$ cat config.mk
export PLATFORM = asap7
export DESIGN_NAME = dff_bank_arbiter
export DESIGN_NICKNAME = d
export VERILOG_FILES = /design/src/rtl/dff_bank_arbiter_pkg.sv /design/src/rtl/dff_bank_arbiter_rr_pick.sv /design/src/rtl/dff_bank_arbiter.sv
export SDC_FILE = /design/constraint.sdc
export NUM_CORES = 1
export LEC_CHECK = 0
export CAP_MARGIN = 30
export CORE_MARGIN = 1
export CORE_UTILIZATION = 52
export CORNER = TC
export DETAILED_ROUTE_END_ITERATION = 8
export DONT_BUFFER_PORTS = 1
export HOLD_SLACK_MARGIN = 2.0
export PLACE_DENSITY = 0.72
export SETUP_SLACK_MARGIN = 40.0
export SYNTH_ARGS = -nofsm -noshare
export SYNTH_HDL_FRONTEND = slang
export SYNTH_SLANG_ARGS = --single-unit
export TNS_END_PERCENT = 50
$ cat constraint.sdc
# times in ps, capacitances in fF
create_clock -name clk -period 200 [get_ports clk]
set_input_delay 0 -clock clk [delete_from_list [all_inputs] [get_ports clk]]
set_output_delay 0 -clock clk [all_outputs]
set_load 1 [all_outputs]
$ cat src/rtl/dff_bank_arbiter_pkg.sv
// Shared definitions for the dff_bank_arbiter slice: FSM state codes,
// the owner index width, and the round-robin pointer advance helper.
package dff_bank_arbiter_pkg;

  localparam int OWNER_W = 3;

  typedef enum logic [1:0] {
    ST_IDLE  = 2'd0,
    ST_GRANT = 2'd1,
    ST_DONE  = 2'd2
  } state_e;

  // Next round-robin pointer: one past the winner, wrapping NREQ-1 -> 0.
  function automatic logic [OWNER_W-1:0] rr_next(input logic [OWNER_W-1:0] idx,
                                                 input int nreq);
    if (int'(idx) >= nreq - 1) return '0;
    else return idx + 1'b1;
  endfunction

endpackage

$ cat src/rtl/dff_bank_arbiter_rr_pick.sv
// rr_pick: combinational round-robin picker. Searches req starting at ptr,
// then ptr+1, ... modulo NREQ, and returns the first set index plus a flag
// saying whether any request was present.
module rr_pick
  import dff_bank_arbiter_pkg::*;
#(
  parameter int NREQ = 4
) (
  input  logic [NREQ-1:0]    req_i,
  input  logic [OWNER_W-1:0] ptr_i,
  output logic [OWNER_W-1:0] idx_o,
  output logic               any_o
);

  // Walk offsets from highest to lowest so the smallest offset from ptr wins.
  always_comb begin
    idx_o = '0;
    any_o = 1'b0;
    for (int i = NREQ - 1; i >= 0; i--) begin
      int j;
      j = int'(ptr_i) + i;
      if (j >= NREQ) j = j - NREQ;
      if (req_i[j]) begin
        idx_o = OWNER_W'(j);
        any_o = 1'b1;
      end
    end
  end

endmodule

$ cat src/rtl/dff_bank_arbiter.sv
// dff_bank_arbiter: shares one WIDTH-bit storage register among NREQ
// requesters using a round-robin req/gnt/ack handshake (IDLE -> GRANT -> DONE).
// Optional feature macro: DFF_ARB_PARITY_EN adds the ans_par output, the even
// parity of the stored word, registered alongside ans.
//
// Handshake: a requester holds req high (and its data_in slice stable) until it
// sees ack. gnt is a one-hot registered grant lasting one cycle; on the next
// edge, if the granted req is still high, its word is captured into ans and ack
// pulses for one cycle. Dropping req while granted aborts without a write.
module dff_bank_arbiter
  import dff_bank_arbiter_pkg::*;
#(
  parameter int NREQ  = 4,
  parameter int WIDTH = 8
) (
  input  logic                    clk,
  input  logic                    rst,
  input  logic [NREQ-1:0]         req,
  input  logic [NREQ*WIDTH-1:0]   data_in,
  output logic [NREQ-1:0]         gnt,
  output logic                    ack,
  output logic [OWNER_W-1:0]      owner,
  output logic [1:0]              dbg_state,
  output logic [WIDTH-1:0]        ans
`ifdef DFF_ARB_PARITY_EN
  ,
  output logic                    ans_par
`endif
);

  state_e               state_q;
  logic [NREQ-1:0]      gnt_q;
  logic                 ack_q;
  logic [OWNER_W-1:0]   owner_q;
  logic [OWNER_W-1:0]   ptr_q;
  logic [OWNER_W-1:0]   idx_q;
  logic [WIDTH-1:0]     ans_q;
  logic [WIDTH-1:0]     ans_d;
  logic [NREQ-1:0]      gnt_d;
  logic [OWNER_W-1:0]   pick_idx;
  logic                 pick_any;

  rr_pick #(.NREQ(NREQ)) u_pick (
    .req_i (req),
    .ptr_i (ptr_q),
    .idx_o (pick_idx),
    .any_o (pick_any)
  );

  // Candidate grant vector and the word the granted requester presents.
  assign gnt_d = NREQ'(1) << pick_idx;
  assign ans_d = data_in[idx_q*WIDTH +: WIDTH];

`ifdef DFF_ARB_PARITY_EN
  logic ans_par_q;

  // Parity flop is written on the same edge as ans so it always matches ^ans.
  always_ff @(posedge clk) begin
    if (rst) ans_par_q <= 1'b0;
    else if (state_q == ST_GRANT && req[idx_q]) ans_par_q <= ^ans_d;
  end

  assign ans_par = ans_par_q;
`endif

  // Arbitration FSM with registered grant, ack, owner, pointer and storage.
  always_ff @(posedge clk) begin
    if (rst) begin
      state_q <= ST_IDLE;
      gnt_q   <= '0;
      ack_q   <= 1'b0;
      owner_q <= '0;
      ptr_q   <= '0;
      idx_q   <= '0;
      ans_q   <= '0;
    end else begin
      case (state_q)
        ST_IDLE: begin
          ack_q <= 1'b0;
          if (pick_any) begin
            gnt_q   <= gnt_d;
            idx_q   <= pick_idx;
            state_q <= ST_GRANT;
          end else begin
            gnt_q <= '0;
          end
        end
        ST_GRANT: begin
          gnt_q <= '0;
          if (req[idx_q]) begin
            ans_q   <= ans_d;
            owner_q <= idx_q;
            ack_q   <= 1'b1;
            ptr_q   <= rr_next(idx_q, NREQ);
            state_q <= ST_DONE;
          end else begin
            // Withdrawn request: no write, pointer stays so it keeps priority.
            state_q <= ST_IDLE;
          end
        end
        ST_DONE: begin
          ack_q   <= 1'b0;
          state_q <= ST_IDLE;
        end
        default: begin
          gnt_q   <= '0;
          ack_q   <= 1'b0;
          state_q <= ST_IDLE;
        end
      endcase
    end
  end

  assign gnt       = gnt_q;
  assign ack       = ack_q;
  assign owner     = owner_q;
  assign ans       = ans_q;
  assign dbg_state = state_q;

endmodule

$ cat asap7_excerpts/config.mk
# From asap7/config.mk (excerpt)
# A value set with ?= is a default, which the design's own settings replace.
export DONT_USE_CELLS          = *x1p*_ASAP7* *xp*_ASAP7*
export DONT_USE_CELLS          += SDF* ICG*
export MIN_ROUTING_LAYER       ?= M2
export MIN_CLK_ROUTING_LAYER   ?= M4
export MAX_ROUTING_LAYER       ?= M7
$ cat asap7_excerpts/tech.lef
# From asap7/lef/asap7_tech_1x_201209.lef (excerpt)
LAYER M1
  TYPE ROUTING ;
  DIRECTION VERTICAL ;
  PITCH 0.036 ;
  WIDTH 0.018 ;
END M1
LAYER M2
  TYPE ROUTING ;
  DIRECTION HORIZONTAL ;
  WIDTH 0.018 ;
  PITCH 0.045 0.036 ;
END M2
LAYER M3
  TYPE ROUTING ;
  DIRECTION VERTICAL ;
  PITCH 0.036 ;
  WIDTH 0.018 ;
END M3
LAYER M4
  TYPE ROUTING ;
  DIRECTION HORIZONTAL ;
  PITCH 0.048 ;
  WIDTH 0.024 ;
END M4
LAYER M5
  TYPE ROUTING ;
  DIRECTION VERTICAL ;
  PITCH 0.048 ;
  WIDTH 0.024 ;
END M5
LAYER M6
  TYPE ROUTING ;
  DIRECTION HORIZONTAL ;
  PITCH 0.064 ;
  WIDTH 0.032 ;
END M6
LAYER M7
  TYPE ROUTING ;
  DIRECTION VERTICAL ;
  PITCH 0.064 ;
  WIDTH 0.032 ;
  TYPE ROUTING ;
  DIRECTION VERTICAL ;
END M7
# From asap7/lef/asap7sc7p5t_28_R_1x_220121a.lef (excerpt)
SITE asap7sc7p5t
  CLASS CORE ;
  SIZE 0.054 BY 0.270 ;
END asap7sc7p5t
$ cat asap7_excerpts/setRC.tcl
# From asap7/setRC.tcl (excerpt)
# kohm/um and fF/um, for estimates until the routed wires are extracted.
set_layer_rc -layer M2 -resistance 4.62311E-02 -capacitance 1.84542E-01
set_layer_rc -layer M3 -resistance 3.63251E-02 -capacitance 1.53955E-01
set_layer_rc -layer M4 -resistance 2.03083E-02 -capacitance 1.89434E-01
set_layer_rc -layer M5 -resistance 1.93005E-02 -capacitance 1.71593E-01
set_layer_rc -layer M6 -resistance 1.18619E-02 -capacitance 1.76146E-01
set_layer_rc -layer M7 -resistance 1.25311E-02 -capacitance 1.47030E-01
set_wire_rc -signal -resistance 3.23151E-02 -capacitance 1.73323E-01
set_wire_rc -clock -resistance 5.13971E-02 -capacitance 1.44549E-01
$ cat asap7_excerpts/cells.lib
/* An excerpt, not the whole library; the values are those that the flow read. It holds, for a
   selection of cell families, the type with the most total area after synthesis (run 1). Some cells
   of the worst setup path after synthesis (run 1) are included. Delay tables are given for some
   arcs of that path. Where several tables fit an arc's edges, the slowest sets its delay; tables
   that set no delay on this path are left out. Further tables are examples, with their first few
   index points only. Units and nominal conditions, the same in each file, are given once. Other
   cells, attributes and tables are omitted. */
/* asap7/lib/NLDM/asap7sc7p5t_AO_RVT_TT_nldm_211120.lib.gz */
library (asap7sc7p5t_AO_RVT_TT_nldm_211120) {
  delay_model : table_lookup;
  capacitive_load_unit (1,ff);
  leakage_power_unit : "1pW";
  time_unit : "1ps";
  voltage_unit : "1V";
  nom_temperature : 25;
  nom_voltage : 0.7;
  operating_conditions (PVT_0P7V_25C) {
    process : 1;
    temperature : 25;
    voltage : 0.7;
  }
  lu_table_template (delay_template_7x7_x1) {
    variable_1 : input_net_transition;
    variable_2 : total_output_net_capacitance;
  }
  cell (AO21x1_ASAP7_75t_R) {
    area : 0.08748;
    pin (Y) {
      direction : output;
      function : "(A1 * A2) + (B)";
      timing () {
        related_pin : "B";
        timing_sense : positive_unate;
        timing_type : combinational;
        when : "(!A1 * A2)";
        cell_fall (delay_template_7x7_x1) {
          index_1 ("5, 10, 20, 40, 80, 160, 320");
          index_2 ("0.72, 1.44, 2.88, 5.76, 11.52, 23.04, 46.08");
          values ( \
            "20.81, 23.8612, 29.1279, 38.7999, 57.5879, 94.9455, 169.559", \
            "22.0584, 25.1099, 30.3734, 40.0511, 58.8442, 96.2096, 170.819", \
            "24.6174, 27.6486, 32.9208, 42.6057, 61.4042, 98.7667, 173.379", \
            "28.9417, 32.0751, 37.433, 47.1668, 65.987, 103.329, 177.942", \
            "35.149, 38.4277, 43.9538, 53.8348, 72.8262, 110.203, 184.794", \
            "44.1108, 47.6239, 53.3742, 63.4855, 82.4563, 120.003, 194.66", \
            "57.3373, 61.3034, 67.5283, 77.9373, 96.9572, 134.506, 209.271" \
          );
        }
      }
    }
    pin (A1) {
      direction : input;
      capacitance : 0.556025;
    }
    pin (A2) {
      direction : input;
      capacitance : 0.57002;
    }
    pin (B) {
      direction : input;
      capacitance : 0.570737;
    }
  }
}
/* asap7/lib/NLDM/asap7sc7p5t_INVBUF_RVT_TT_nldm_220122.lib.gz */
library (asap7sc7p5t_INVBUF_RVT_TT_nldm_211120) {
  cell (INVx1_ASAP7_75t_R) {
    area : 0.04374;
    leakage_power () {
      value : 51.1588;
    }
    pin (Y) {
      direction : output;
      function : "!A";
    }
    pin (A) {
      direction : input;
      capacitance : 0.619928;
    }
  }
}
/* asap7/lib/NLDM/asap7sc7p5t_OA_RVT_TT_nldm_211120.lib.gz */
library (asap7sc7p5t_OA_RVT_TT_nldm_211120) {
  power_lut_template (power_template_7x7_x1) {
    variable_1 : input_transition_time;
    variable_2 : total_output_net_capacitance;
  }
  cell (OA211x2_ASAP7_75t_R) {
    area : 0.11664;
    leakage_power () {
      value : 158.446;
    }
    pin (Y) {
      direction : output;
      function : "(A1 * B * C) + (A2 * B * C)";
      internal_power () {
        related_pin : "C";
        when : "(!A1 * A2 * B)";
        rise_power (power_template_7x7_x1) {
          index_1 ("5, 10, 20");
          index_2 ("1.44, 2.88");
          values ( \
            "0.182451, 0.188444", \
            "0.18054, 0.186668", \
            "0.179179, 0.184837" \
          );
        }
      }
    }
    pin (A1) {
      direction : input;
      capacitance : 0.488092;
    }
    pin (A2) {
      direction : input;
      capacitance : 0.516908;
    }
    pin (B) {
      direction : input;
      capacitance : 0.393812;
    }
    pin (C) {
      direction : input;
      capacitance : 0.404454;
    }
  }
}
/* asap7/lib/NLDM/asap7sc7p5t_SEQ_RVT_TT_nldm_220123.lib */
library (asap7sc7p5t_SEQ_RVT_TT_nldm_220123) {
  power_lut_template (passive_power_template_7x1) {
    variable_1 : input_transition_time;
  }
  cell (DFFHQNx1_ASAP7_75t_R) {
    area : 0.2916;
    leakage_power () {
      value : 229.737;
    }
    pin (QN) {
      direction : output;
      function : "IQN";
    }
    pin (CLK) {
      direction : input;
      capacitance : 0.474736;
      internal_power () {
        when : "(!D * !QN)";
        fall_power (passive_power_template_7x1) {
          index_1 ("5, 10");
          values ( \
            "0.573837, 0.570405" \
          );
        }
      }
    }
    pin (D) {
      direction : input;
      capacitance : 0.558822;
    }
    ff (IQN,IQNN) {
      clocked_on : "CLK";
      next_state : "!D";
    }
  }
}
/* asap7/lib/NLDM/asap7sc7p5t_SIMPLE_RVT_TT_nldm_211120.lib.gz */
library (asap7sc7p5t_SIMPLE_RVT_TT_nldm_211120) {
  lu_table_template (delay_template_7x7_x1) {
    variable_1 : input_net_transition;
    variable_2 : total_output_net_capacitance;
  }
  cell (AND2x4_ASAP7_75t_R) {
    area : 0.1458;
    pin (Y) {
      direction : output;
      function : "(A * B)";
      timing () {
        related_pin : "A";
        timing_sense : positive_unate;
        timing_type : combinational;
        cell_fall (delay_template_7x7_x1) {
          index_1 ("5, 10, 20, 40, 80, 160, 320");
          index_2 ("2.88, 5.76, 11.52, 23.04, 46.08, 92.16, 184.32");
          values ( \
            "19.2919, 22.3736, 27.6542, 37.3684, 56.2823, 93.8755, 168.938", \
            "21.0385, 24.1266, 29.4089, 39.1253, 58.0468, 95.6436, 170.705", \
            "24.7494, 27.8549, 33.1097, 42.8362, 61.7515, 99.3478, 174.413", \
            "31.4456, 34.5488, 39.899, 49.642, 68.5522, 106.17, 181.228", \
            "40.9609, 44.3947, 49.9435, 59.8441, 78.7816, 116.308, 191.364", \
            "54.641, 58.378, 64.2611, 74.2872, 93.2623, 130.94, 205.854", \
            "73.4681, 77.7705, 84.2527, 94.7185, 113.777, 151.309, 226.454" \
          );
        }
      }
    }
    pin (A) {
      direction : input;
      capacitance : 1.02282;
    }
    pin (B) {
      direction : input;
      capacitance : 0.986417;
    }
  }
}
## Cells and area after synthesis (run 1), for the excerpt's cell types

Instances and area:

| library cell | count | total area (um2) |
|---|---|---|
| DFFHQNx1 | 23 | 6.707 |
| OA211x2 | 23 | 2.683 |
| INVx1 | 43 | 1.881 |
| AO21x1 | 5 | 0.437 |
| AND2x4 | 1 | 0.146 |
| other types (27) | 114 | 13.268 |
| total | 209 | 25.121 |

## Slew, load and delay along the worst setup path after synthesis (run 1)

No wires, ideal clock.

| launch | value |
|---|---|
| path kind | reg2reg |
| launch clock arrival | 0.0 ps |

Arc by arc:

| library cell | pins | edge in and out | input slew (ps) | fanout | load capacitance (fF) | arc delay (ps) |
|---|---|---|---|---|---|---|
| DFFHQNx1 | CLK -> QN | rise -> fall | 0.0 | 1 | 1.20 | 47.2 |
| BUFx6f | A -> Y | fall -> fall | 22.9 | 10 | 7.96 | 25.8 |
| AND2x4 | A -> Y | fall -> fall | 14.0 | 2 | 1.45 | 21.0 |
| AO21x1 | B -> Y | fall -> fall | 7.5 | 4 | 2.25 | 27.4 |
| BUFx3 | A -> Y | fall -> fall | 19.7 | 10 | 8.52 | 31.0 |
| AOI221x1 | B2 -> Y | fall -> rise | 23.6 | 1 | 0.91 | 19.3 |
| AO31x2 | B -> Y | rise -> rise | 24.7 | 1 | 0.56 | 27.0 |

| at the end point | value |
|---|---|
| arrival time | 198.7 ps |
| required time | 180.0 ps |
| slack | -18.7 ps |

==> results.ini, run 1 <==
[status]
outcome=complete, but fails checks
violated_checks=hold timing, setup timing

[pwr]
design_power_total_mw=0.4209
comb_power_share_pct=42.5
cell_internal_pwr_mw=0.2842
p_sw_mw=0.1367
power_frac_clock_pct=19.0
leakagePower_nw=27.64
netSwitchingFraction_pct=32.48
power_frac_seq_pct=38.5
power_per_standard_cell_area_nw_per_um2=13130
worst_ir_drop_vdd_v=0.003219

[layout]
drive_gt1_share_pct=50.19
layout.nets=306
mostFrequentLayoutCell=BUFx2_ASAP7_75t_R
final.fill_count=229
layout_common_cells=BUFx2_ASAP7_75t_R (43), INVx1_ASAP7_75t_R (41), OA211x2_ASAP7_75t_R (23)
area_growth_pct=27.57
diodes=0

[synth]
ys_types=32
synth_top_cell_area_share_pct=26.70
postSynthNetCount=247
mean_cell_area_of_the_mapped_netlist_sq_um=0.1202
cell_types_with_the_largest_area_share_after_synthesis=DFFHQNx1_ASAP7_75t_R (27%), OA211x2_ASAP7_75t_R (11%), INVx1_ASAP7_75t_R (7.5%)
yosysSeqAreaShare_pct=26.70
postSynthRegisterBits=23
synth_cells=209
post_synthesis_instance_area_sq_um=25.12
main_combinational_cell_family_by_area_after_synthesis=compound AO/OA/AOI/OAI gates
synth_xor_xnor_area_share_pct=0.6384
synth_compound_gate_area_share_pct=37.49
yosys_warnings=1
synth_top_area_cell=DFFHQNx1_ASAP7_75t_R
synth-adder-area-share_pct=0
share_of_synthesized_cell_area_in_and_or_nand_and_nor_gates_pct=21.88

[die]
die_ar_sq_um=80.10
floorplan.core_area_sq_um=46.66
floorplan.initialDensity_pct=53.84
die_h_um=8.950
ioPinCount=56
chipWidth_um=8.950
core.rowCount=25

[timing]
fmax_ghz=4.412
timing.clock.skew_ps=5.518
final-max-slew-violation-count=0
report.final.setup_viol=15
grt_setup_unrepaired=true
period_minus_slack_ps=226.7
timing.final.hold_violations=1
final.hold.worst_slack_ps=-0.3851
fin_crit_sh_pct=113.3
worst-slew-pin-transition_ps=67.77
fin_ws_ps=-26.67
worst_slew_margin_rel_pct=78.82

[placed_design]
gpl.final_weighted_congestion=0.5365
dp_slack_ps=-29.13
io_buffer_count=0
place.detailed.hpwl_um=407.5

[global_routing]
grt_start_max_net_pins=18
grt.overflow.total=0
grt_pass1_wl_um=864
grt_pass1_vias=2048
grtUsageTotal_pct=8.413

[route]
vias_per_cell=6.527
detail-route-antenna-nets=0
num_vias=2069
wl_m2_um=184
drt-initial-drc-count=26
m3WireLength_um=261
wl_m4_um=53
detail_route.drc_violations=0
wire_per_inst_um=1.719
routed_wirelength_um=545
dr.pass1.iters=4

[worst_setup_path]
cp_top_family=flip-flops
critical_path.n_buffers_inverters=2
critical_path.slowest_cell=DFFHQNx2_ASAP7_75t_R
crit_path_frequent_cell=BUFx6f_ASAP7_75t_R
setup.worst_path.start_class=register
worst-endpoint-arrival_ps=266
data_required_time_of_the_critical_path_ps=239
worst-setup-path-type=register to register
worst-path-max-fanout=9
timing.critical_path.cells=BUFx6f > BUFx6f > NAND2x1 > OA211x2 > NOR2x1 > AO31x2
worst_setup_path_end_kind=register
crit_path_max_incr_delay_ps=78

[clocking]
cts_tree=built
clkTransAtPathRegs_ps=43
cts_buffer_depth=2
cts-root-buf=BUFx2_ASAP7_75t_R
clk-insertion-delay-late_ps=51
cts_htree_levels=1
tritoncts.num_buffers=3
clock_sink_count=23

[job]
maxCapViolCount=0

[worst_hold_path]
hold_class=input pin to register

## synth_stat cells
cell type             number
INVx1_ASAP7_75t_R         43
DFFHQNx1_ASAP7_75t_R      23
OA211x2_ASAP7_75t_R       23
NAND2x1_ASAP7_75t_R       20
NOR2x1_ASAP7_75t_R        13
BUFx2_ASAP7_75t_R         10
AOI221x1_ASAP7_75t_R       9
AO31x2_ASAP7_75t_R         8
OR2x2_ASAP7_75t_R          8
AND2x2_ASAP7_75t_R         6
AO21x1_ASAP7_75t_R         5
AO221x1_ASAP7_75t_R        4
OR4x1_ASAP7_75t_R          4
AND3x1_ASAP7_75t_R         3
BUFx6f_ASAP7_75t_R         3
OA21x2_ASAP7_75t_R         3
OAI21x1_ASAP7_75t_R        3
AO32x1_ASAP7_75t_R         2
AO32x2_ASAP7_75t_R         2
AOI211x1_ASAP7_75t_R       2
AOI21x1_ASAP7_75t_R        2
BUFx3_ASAP7_75t_R          2
INVx2_ASAP7_75t_R          2
AND2x4_ASAP7_75t_R         1
AND3x2_ASAP7_75t_R         1
AND4x1_ASAP7_75t_R         1
AO22x1_ASAP7_75t_R         1
AO22x2_ASAP7_75t_R         1
NAND3x1_ASAP7_75t_R        1
OR3x1_ASAP7_75t_R          1
OR5x1_ASAP7_75t_R          1
XNOR2x2_ASAP7_75t_R        1
## worst paths after layout
| path | from | to | slack, ps | cells after the start |
|---|---|---|---|---|
| worst max-delay path | idx_q[1] | ans[2] | -27 | 6 |
| worst min-delay path | req[3] | ans[0] | -0.4 | 4 |
| worst max register to register | idx_q[1] | ans[2] | -27 | 6 |
| worst min register to register | ack | ack | 64 | 2 |
## power groups by stage
stage | clock network, mW | registers (mW) | logic [mW]
2_1_floorplan | 0 | 0.166 | 0.126
3_3_place_gp | 0 | 0.168 | 0.143
3_5_place_dp | 0 | 0.168 | 0.145
4_1_cts | 0.0799 | 0.162 | 0.176
5_1_grt | 0.0827 | 0.163 | 0.185
6_report | 0.0802 | 0.162 | 0.179
## layer usage
metal / vias to the layer above / share of wire [%] / global-route usage (%)
M1: 835 / - / -
M2: 1033 / 34 / 16.98
M3: 156 / 48 / 17.31
M4: 45 / 9.7 / 2.361
M5: 0 / 8.4 / 4.231
M6: 0 / 0 / 0
M7: - / 0 / 0
## tightest hold or removal path, cell delays in order
cell and delay [ps]:
AO21x2_ASAP7_75t_R 22, BUFx6f_ASAP7_75t_R 19, AOI221x1_ASAP7_75t_R 15, AO31x2_ASAP7_75t_R 14
## flip-flops by register name, summed over array words and instances (netlist names)
name,count
ans,8
ack,1
ptr_q,2
dbg_state,2
gnt,4
idx_q,3
owner,3
## timing repair
item | in CTS | in global routing
hold endpoints to repair | 23 | 0
pin swaps | 13 | 9
setup endpoints to repair | 23 | 23
cloned | 2 | 1
setup buffers | 5 | 1
resized for setup | 9 | 3
hold buffers | 40 | 0
## cell families (layout without fill, tap and decap cells)
family                 Yosys count  in the layout
AND/OR/NAND/NOR                 60             60
buffers and inverters           60            118
XOR/XNOR                         1              1
flip-flops                      23             23
AO/OA/AOI/OAI                   65             65
## through the flow
stage / std cells / hold slack (ps) / setup TNS (ps) / utilization (%) / cell area [sq um]
finish: 317 / -0.3851 / -327.0 / 68.69 / 32.05
global route: 317 / 1.900 / -389.9 / 68.69 / 32.05
CTS: 315 / 3.347 / -304.1 / 68.22 / 31.83
detailed placement: 264 / -1.225 / -355.8 / 58.75 / 27.41
global placement: 264 / -1.159 / -323.5 / 58.75 / 27.41
floorplan: 209 / 21.87 / -134.6 / - / 25.34
## cell type report
cell class,instances,area (sq um),area share (%)
timing repair buffer,69,6.153,19.20
clock buffer,4,0.4228,1.319
tap,50,1.458,4.550
inverter,45,2.027,6.324
sequential,23,6.721,20.97
multi-input combinational,126,15.27,47.63
No activity file was read; power rests on OpenSTA's default activity.
==> inputs of run 2 (changes only) <==
- BUFFER_PORTS_ARGS: default -> -buffer_cell BUFx2_ASAP7_75t_R
- CORE_UTILIZATION: 52 -> 48
- DONT_BUFFER_PORTS: 1 -> default
- PLACE_DENSITY: 0.72 -> 0.78
==> results.ini, run 2 (synthesized netlist as in run 1, its figures left out) <==
[status]
outcome=complete, but fails checks
violated_checks=setup timing

[layout]
mostFrequentLayoutCell=BUFx2_ASAP7_75t_R
final.fill_count=237  ; +3.5%
area_growth_pct=40.45
largest_register_ffs=8  ; unchanged
layout.nets=341  ; +11%
layout_common_cells=BUFx2_ASAP7_75t_R (76), INVx1_ASAP7_75t_R (41), OA211x2_ASAP7_75t_R (23)
drive_gt1_share_pct=55.96  ; +5.8 points
diodes=0  ; unchanged
final_core_utilization_pct=69.98  ; +1.3 points

[timing]
worst-slew-pin-transition_ps=69.89  ; +2.125 ps
fmax_ghz=4.533  ; +2.8%
timing.clock.skew_ps=4.583  ; -0.9351 ps
timing.final.hold_violations=0  ; -1
period_minus_slack_ps=220.6  ; -6.092 ps
final.hold.worst_slack_ps=1.351  ; +1.736 ps
fin_tns_setup_ps=-258.6  ; +68.43 ps
grt_setup_unrepaired=true
final-max-slew-violation-count=0  ; unchanged
worst_slew_margin_rel_pct=78.16  ; -0.66 points
fin_ws_ps=-20.58  ; +6.092 ps
report.final.setup_viol=15  ; unchanged
fin_crit_sh_pct=110.3  ; -3.0 points

[clocking]
cts_tree=built
clk-insertion-delay-late_ps=51  ; about the same
cts_htree_levels=1  ; unchanged
cts_buffer_depth=2  ; unchanged
clkTransAtPathRegs_ps=43  ; about the same
clock_sink_count=23  ; unchanged
cts-root-buf=BUFx2_ASAP7_75t_R
tritoncts.num_buffers=3  ; unchanged

[worst_setup_path]
timing.critical_path.cells=BUFx6f > BUFx6f > NAND2x1 > OA211x2 > NOR2x1 > AO31x2
worst-endpoint-arrival_ps=265  ; about the same
reg_to_reg_start=idx_q[1]
critical_path.slowest_cell=DFFHQNx1_ASAP7_75t_R
crit_path_max_incr_delay_ps=78  ; about the same
worst-path-max-fanout=7  ; -2
crit_path_frequent_cell=BUFx6f_ASAP7_75t_R
data_required_time_of_the_critical_path_ps=245  ; +6 ps
setup.worst_path.start_class=register
worst_setup_path_end_kind=register
worst-setup-path-type=register to register
crit_start=idx_q[1]

[pwr]
power_frac_seq_pct=34.5  ; -4.0 points
design_power_total_mw=0.4706  ; +12%
leakagePower_nw=32.25  ; +17%
comb_power_share_pct=41.8  ; -0.7 points
cell_internal_pwr_mw=0.3265  ; +15%
worst_ir_drop_vdd_v=0.004386  ; +36%
p_sw_mw=0.1441  ; +5.4%
netSwitchingFraction_pct=30.62  ; -1.9 points
power_frac_clock_pct=23.7  ; +4.7 points
power_per_standard_cell_area_nw_per_um2=13340  ; +1.6%

[route]
drt-initial-drc-count=44  ; +69%
wl_m4_um=41  ; -23%
dr.pass1.iters=3  ; -1
routed_wirelength_um=553  ; +1.5%
wl_m2_um=200  ; +8.7%
m3WireLength_um=262  ; +0.38%
detail_route.drc_violations=0  ; unchanged
wire_per_inst_um=1.562  ; -9.1%
vias_per_cell=6.144  ; -5.9%
detail-route-antenna-nets=0  ; unchanged
num_vias=2175  ; +5.1%

[global_routing]
grt.overflow.total=0  ; unchanged
grt_pass1_wl_um=884  ; +2.3%
grtUsageTotal_pct=7.934  ; -0.48 points
grt_start_max_net_pins=18  ; unchanged
grt_pass1_vias=2061  ; +0.63%

[die]
die_h_um=9.234  ; +3.2%
die_ar_sq_um=85.27  ; +6.4%
ioPinCount=56  ; unchanged
floorplan.initialDensity_pct=49.83  ; -4.0 points
chipWidth_um=9.234  ; +3.2%
floorplan.core_area_sq_um=50.42  ; +8.1%
core.rowCount=26  ; +4.0%

[job]
maxCapViolCount=0  ; unchanged

[placed_design]
io_buffer_count=55  ; +55
gpl.final_weighted_congestion=0.5022  ; -6.4%
place.detailed.hpwl_um=405.9  ; -0.39%

[worst_hold_path]
min-delay-start=data_in[21]
hold_class=input pin to register

run 2: cell types whose count changed in the layout (fill, tap and decap cells not counted):
| cell | change |
|---|---|
| BUFx24_ASAP7_75t_R | +1 |
| BUFx6f_ASAP7_75t_R | +6 |
| BUFx3_ASAP7_75t_R | -3 |
| BUFx2_ASAP7_75t_R | +33 |
| NAND2x2_ASAP7_75t_R | +1 |
| BUFx4f_ASAP7_75t_R | -1 |
| NAND2x1_ASAP7_75t_R | -1 |
| AO21x2_ASAP7_75t_R | -1 |
| AO21x1_ASAP7_75t_R | +1 |
| BUFx10_ASAP7_75t_R | -1 |
run 2: power groups by stage:
stage          clock, mW  sequential, mW  combinational (mW)
2_1_floorplan          0           0.166               0.126
3_3_place_gp           0           0.168               0.168
3_5_place_dp           0           0.168               0.169
4_1_cts            0.112           0.162               0.189
5_1_grt            0.117           0.163               0.205
6_report           0.112           0.162               0.197
run 2: path summary, 6_finish.rpt:
path | end | slack [ps] | depth (start not counted)
setup / recovery | ans[7] | -21 | 6
hold / removal | ans[5] | 1 | 5
setup reg to reg | ans[7] | -21 | 6
hold reg to reg | ack | 64 | 2
run 2: layer usage:
metal | vias to the layer above | track usage, % | share of wire, %
M1 | 905 | - | -
M2 | 1081 | 16.65 | 36
M3 | 133 | 15.28 | 47
M4 | 56 | 1.759 | 7.4
M5 | 0 | 5.067 | 8.9
M6 | 0 | 0 | 0
M7 | - | 0 | 0
run 2: through the flow:
stage	instance area (sq um)	std cells	worst slack, ps
2_1_floorplan	25.34	209	-14.23
3_3_place_gp	31.54	323	-24.51
3_5_place_dp	31.54	323	-27.50
4_1_cts	34.38	346	-21.51
5_1_grt	35.28	354	-26.90
6_report	35.28	354	-20.58
run 2: what timing repair did:
action                                 in CTS  in global routing
gates resized for setup                    15                  6
hold buffers                               14                  4
setup endpoints to repair                  24                 24
gates cloned                                2                  1
setup buffers                               3                  3
endpoints found under the hold margin      12                  2
pin swaps                                  19                 19
run 2: critical path, delay by kind of cell, from the launching register on:
kind / cells / cell delay (ps)
AND/OR/NAND/NOR: 2 / 24
buffers and inverters: 2 / 53
flip-flops: 1 / 78
AO/OA/AOI/OAI: 2 / 57
run 2: layout make-up:
| class | count | area (sq um) | share of cell area [%] |
|---|---|---|---|
| clock buffers | 4 | 0.6561 | 1.860 |
| inverters | 45 | 2.027 | 5.744 |
| multi-input cells | 126 | 15.31 | 43.39 |
| flip-flops and latches | 23 | 6.721 | 19.05 |
| well taps | 52 | 1.516 | 4.298 |
| repair buffers | 104 | 9.054 | 25.66 |
==> inputs of run 3 (changes only) <==
- CORE_ASPECT_RATIO: default -> 1.75
- CORE_UTILIZATION: 48 -> 49
- CTS_BUF_LIST: default -> BUFx4_ASAP7_75t_R
- PLACE_DENSITY: 0.78 -> 0.79
==> results.ini, run 3 (synthesized netlist as in run 1, its figures left out) <==
[route]
detail_route.drc_violations=0  ; unchanged
num_vias=2064  ; -5.1%
vias_per_cell=5.897  ; -4.0%
drt-initial-drc-count=51  ; +16%
routed_wirelength_um=533  ; -3.6%
wl_m4_um=38  ; -7.3%
detail-route-antenna-nets=0  ; unchanged
wl_m2_um=171  ; -14%
m3WireLength_um=280  ; +6.9%
maxUsedRoutingLayer=M5
wire_per_inst_um=1.523  ; -2.5%
dr.pass1.iters=2  ; -1

[worst_hold_path]
hold_path_depth=5  ; unchanged
hold_class=input pin to register
min_delay_worst_endpoint=ans[2]
min-delay-start=data_in[26]

[clocking]
clock_sink_count=23  ; unchanged
clkTransAtPathRegs_ps=24  ; -19 ps
cts_htree_levels=1  ; unchanged
cts-root-buf=BUFx4_ASAP7_75t_R
tritoncts.num_buffers=3  ; unchanged
cts_tree=built
clk-insertion-delay-late_ps=53  ; about the same
cts_buffer_depth=2  ; unchanged

[pwr]
design_power_total_mw=0.4261  ; -9.5%
power_per_standard_cell_area_nw_per_um2=12610  ; -5.5%
worst_ir_drop_vdd_v=0.006078  ; +39%
leakagePower_nw=29.23  ; -9.4%

[die]
chipWidth_um=7.412  ; -20%
floorplan.initialDensity_pct=51.19  ; +1.4 points
die_ar_sq_um=85.02  ; -0.29%
die_h_um=11.47  ; +24%
core.rowCount=34  ; +31%
ioPinCount=56  ; unchanged
floorplan.core_area_sq_um=49.08  ; -2.7%

[worst_setup_path]
crit_path_max_incr_delay_ps=78  ; about the same
worst_r2r_endpoint=ptr_q[1]
critical_path.slowest_cell=DFFHQNx2_ASAP7_75t_R
worst-endpoint-arrival_ps=264  ; about the same
setup.worst_path.start_class=register
worst_r2r_path_depth=5  ; -1
cp_top_family=compound AO/OA/AOI/OAI gates
data_required_time_of_the_critical_path_ps=240  ; -4 ps
reg2reg_setup_slack_ps=-24  ; -3 ps
critical_path.n_buffers_inverters=1  ; -1
worst-setup-path-type=register to register
reg_to_reg_start=idx_q[1]
worst-path-max-fanout=5  ; -2
worst_setup_path_end_kind=register
timing.critical_path.cells=AND2x4 > AO21x2 > BUFx6f > AO221x1 > AOI21x1

[global_routing]
grt_pass1_wl_um=886  ; +0.23%
grt.overflow.total=0  ; unchanged
grtUsageTotal_pct=7.759  ; -0.18 points
grt_start_max_net_pins=18  ; unchanged
grt_pass1_vias=2092  ; +1.5%

[placed_design]
dp_slack_ps=-27.24  ; +0.2642 ps
place.detailed.hpwl_um=422.4  ; +4.1%
place_inst=338  ; +4.6%
gpl.final_weighted_congestion=0.5243  ; +4.4%
io_buffer_count=55  ; unchanged
post_dp_cell_area_sq_um=32.21  ; +2.1%

[timing]
worst_slew_margin_rel_pct=78.91  ; +0.75 points
worst-slew-pin-transition_ps=67.49  ; -2.400 ps
fin_crit_sh_pct=112.0  ; +1.7 points
final.hold.worst_slack_ps=3.071  ; +1.720 ps
period_minus_slack_ps=224.0  ; +3.466 ps
fin_ws_ps=-24.05  ; -3.466 ps
report.final.setup_viol=15  ; unchanged
timing.clock.skew_ps=2.738  ; -1.844 ps
fin_tns_setup_ps=-283.5  ; -24.92 ps
fmax_ghz=4.463  ; -1.5%
timing.final.hold_violations=0  ; unchanged
grt_setup_unrepaired=true
final-max-slew-violation-count=0  ; unchanged

[layout]
layout.nets=321  ; -5.9%
final_design_area_no_fill_sq_um=33.80  ; -4.2%
final_core_utilization_pct=68.87  ; -1.1 points
diodes=0  ; unchanged
layout_common_cells=BUFx2_ASAP7_75t_R (55), INVx1_ASAP7_75t_R (42), OA211x2_ASAP7_75t_R (23)
area_growth_pct=34.53
largest_register_ffs=8  ; unchanged
finalNonFillerCells=350  ; -1.1%
drive_gt1_share_pct=53.19  ; -2.8 points
mostFrequentLayoutCell=BUFx2_ASAP7_75t_R

[status]
violated_checks=setup timing
outcome=complete, but fails checks

[job]
maxCapViolCount=0  ; unchanged

[run 3: worst max-delay path by stage]
stage | start | end | slack [ps] | cells past startpoint
2_1_floorplan | idx_q[1] | owner[1] | -14 | 6
3_3_place_gp | idx_q[1] | owner[2] | -24 | 4
3_5_place_dp | idx_q[1] | owner[1] | -27 | 4
4_1_cts | idx_q[1] | ans[1] | -22 | 5
5_1_grt | idx_q[1] | ans[0] | -29 | 5
6_report | idx_q[1] | ptr_q[1] | -24 | 5
[run 3: worst register-to-register path, stage delays in order (launching register included)]
cell	delay, ps
DFFHQNx2_ASAP7_75t_R	78
AND2x4_ASAP7_75t_R	30
AO21x2_ASAP7_75t_R	33
BUFx6f_ASAP7_75t_R	24
AO221x1_ASAP7_75t_R	34
AOI21x1_ASAP7_75t_R	13
[run 3: routing by layer]
metal,track usage (%),vias to the layer above
M7,0,-
M6,0,0
M5,4.013,0
M4,2.175,36
M3,17.45,118
M2,13.69,1043
M1,-,867
[run 3: where the power goes]
group | leakage [nW] | total [mW] | internal [mW] | switching (mW)
Sequential | 5.22 | 0.163 | 0.154 | 0.00931
Combinational | 23.5 | 0.186 | 0.0996 | 0.0867
Clock | 0.477 | 0.0764 | 0.0361 | 0.0402
[run 3: cell type report]
class	count	area (sq um)
Multi-Input combinational cell	127	15.44
Clock buffer	4	0.4082
Timing Repair Buffer	83	7.217
Inverter	45	2.012
Tap cell	68	1.983
Fill cell	267	15.28
Sequential cell	23	6.736
[run 3: timing repair]
action | 4_1_cts | 5_1_grt
pin swaps | 15 | 9
hold endpoints to repair | 5 | 0
hold buffers | 2 | 0
endpoints found under the setup margin | 23 | 23
gates cloned | 3 | 0
setup buffers | 1 | 2
gates resized for setup | 9 | 6
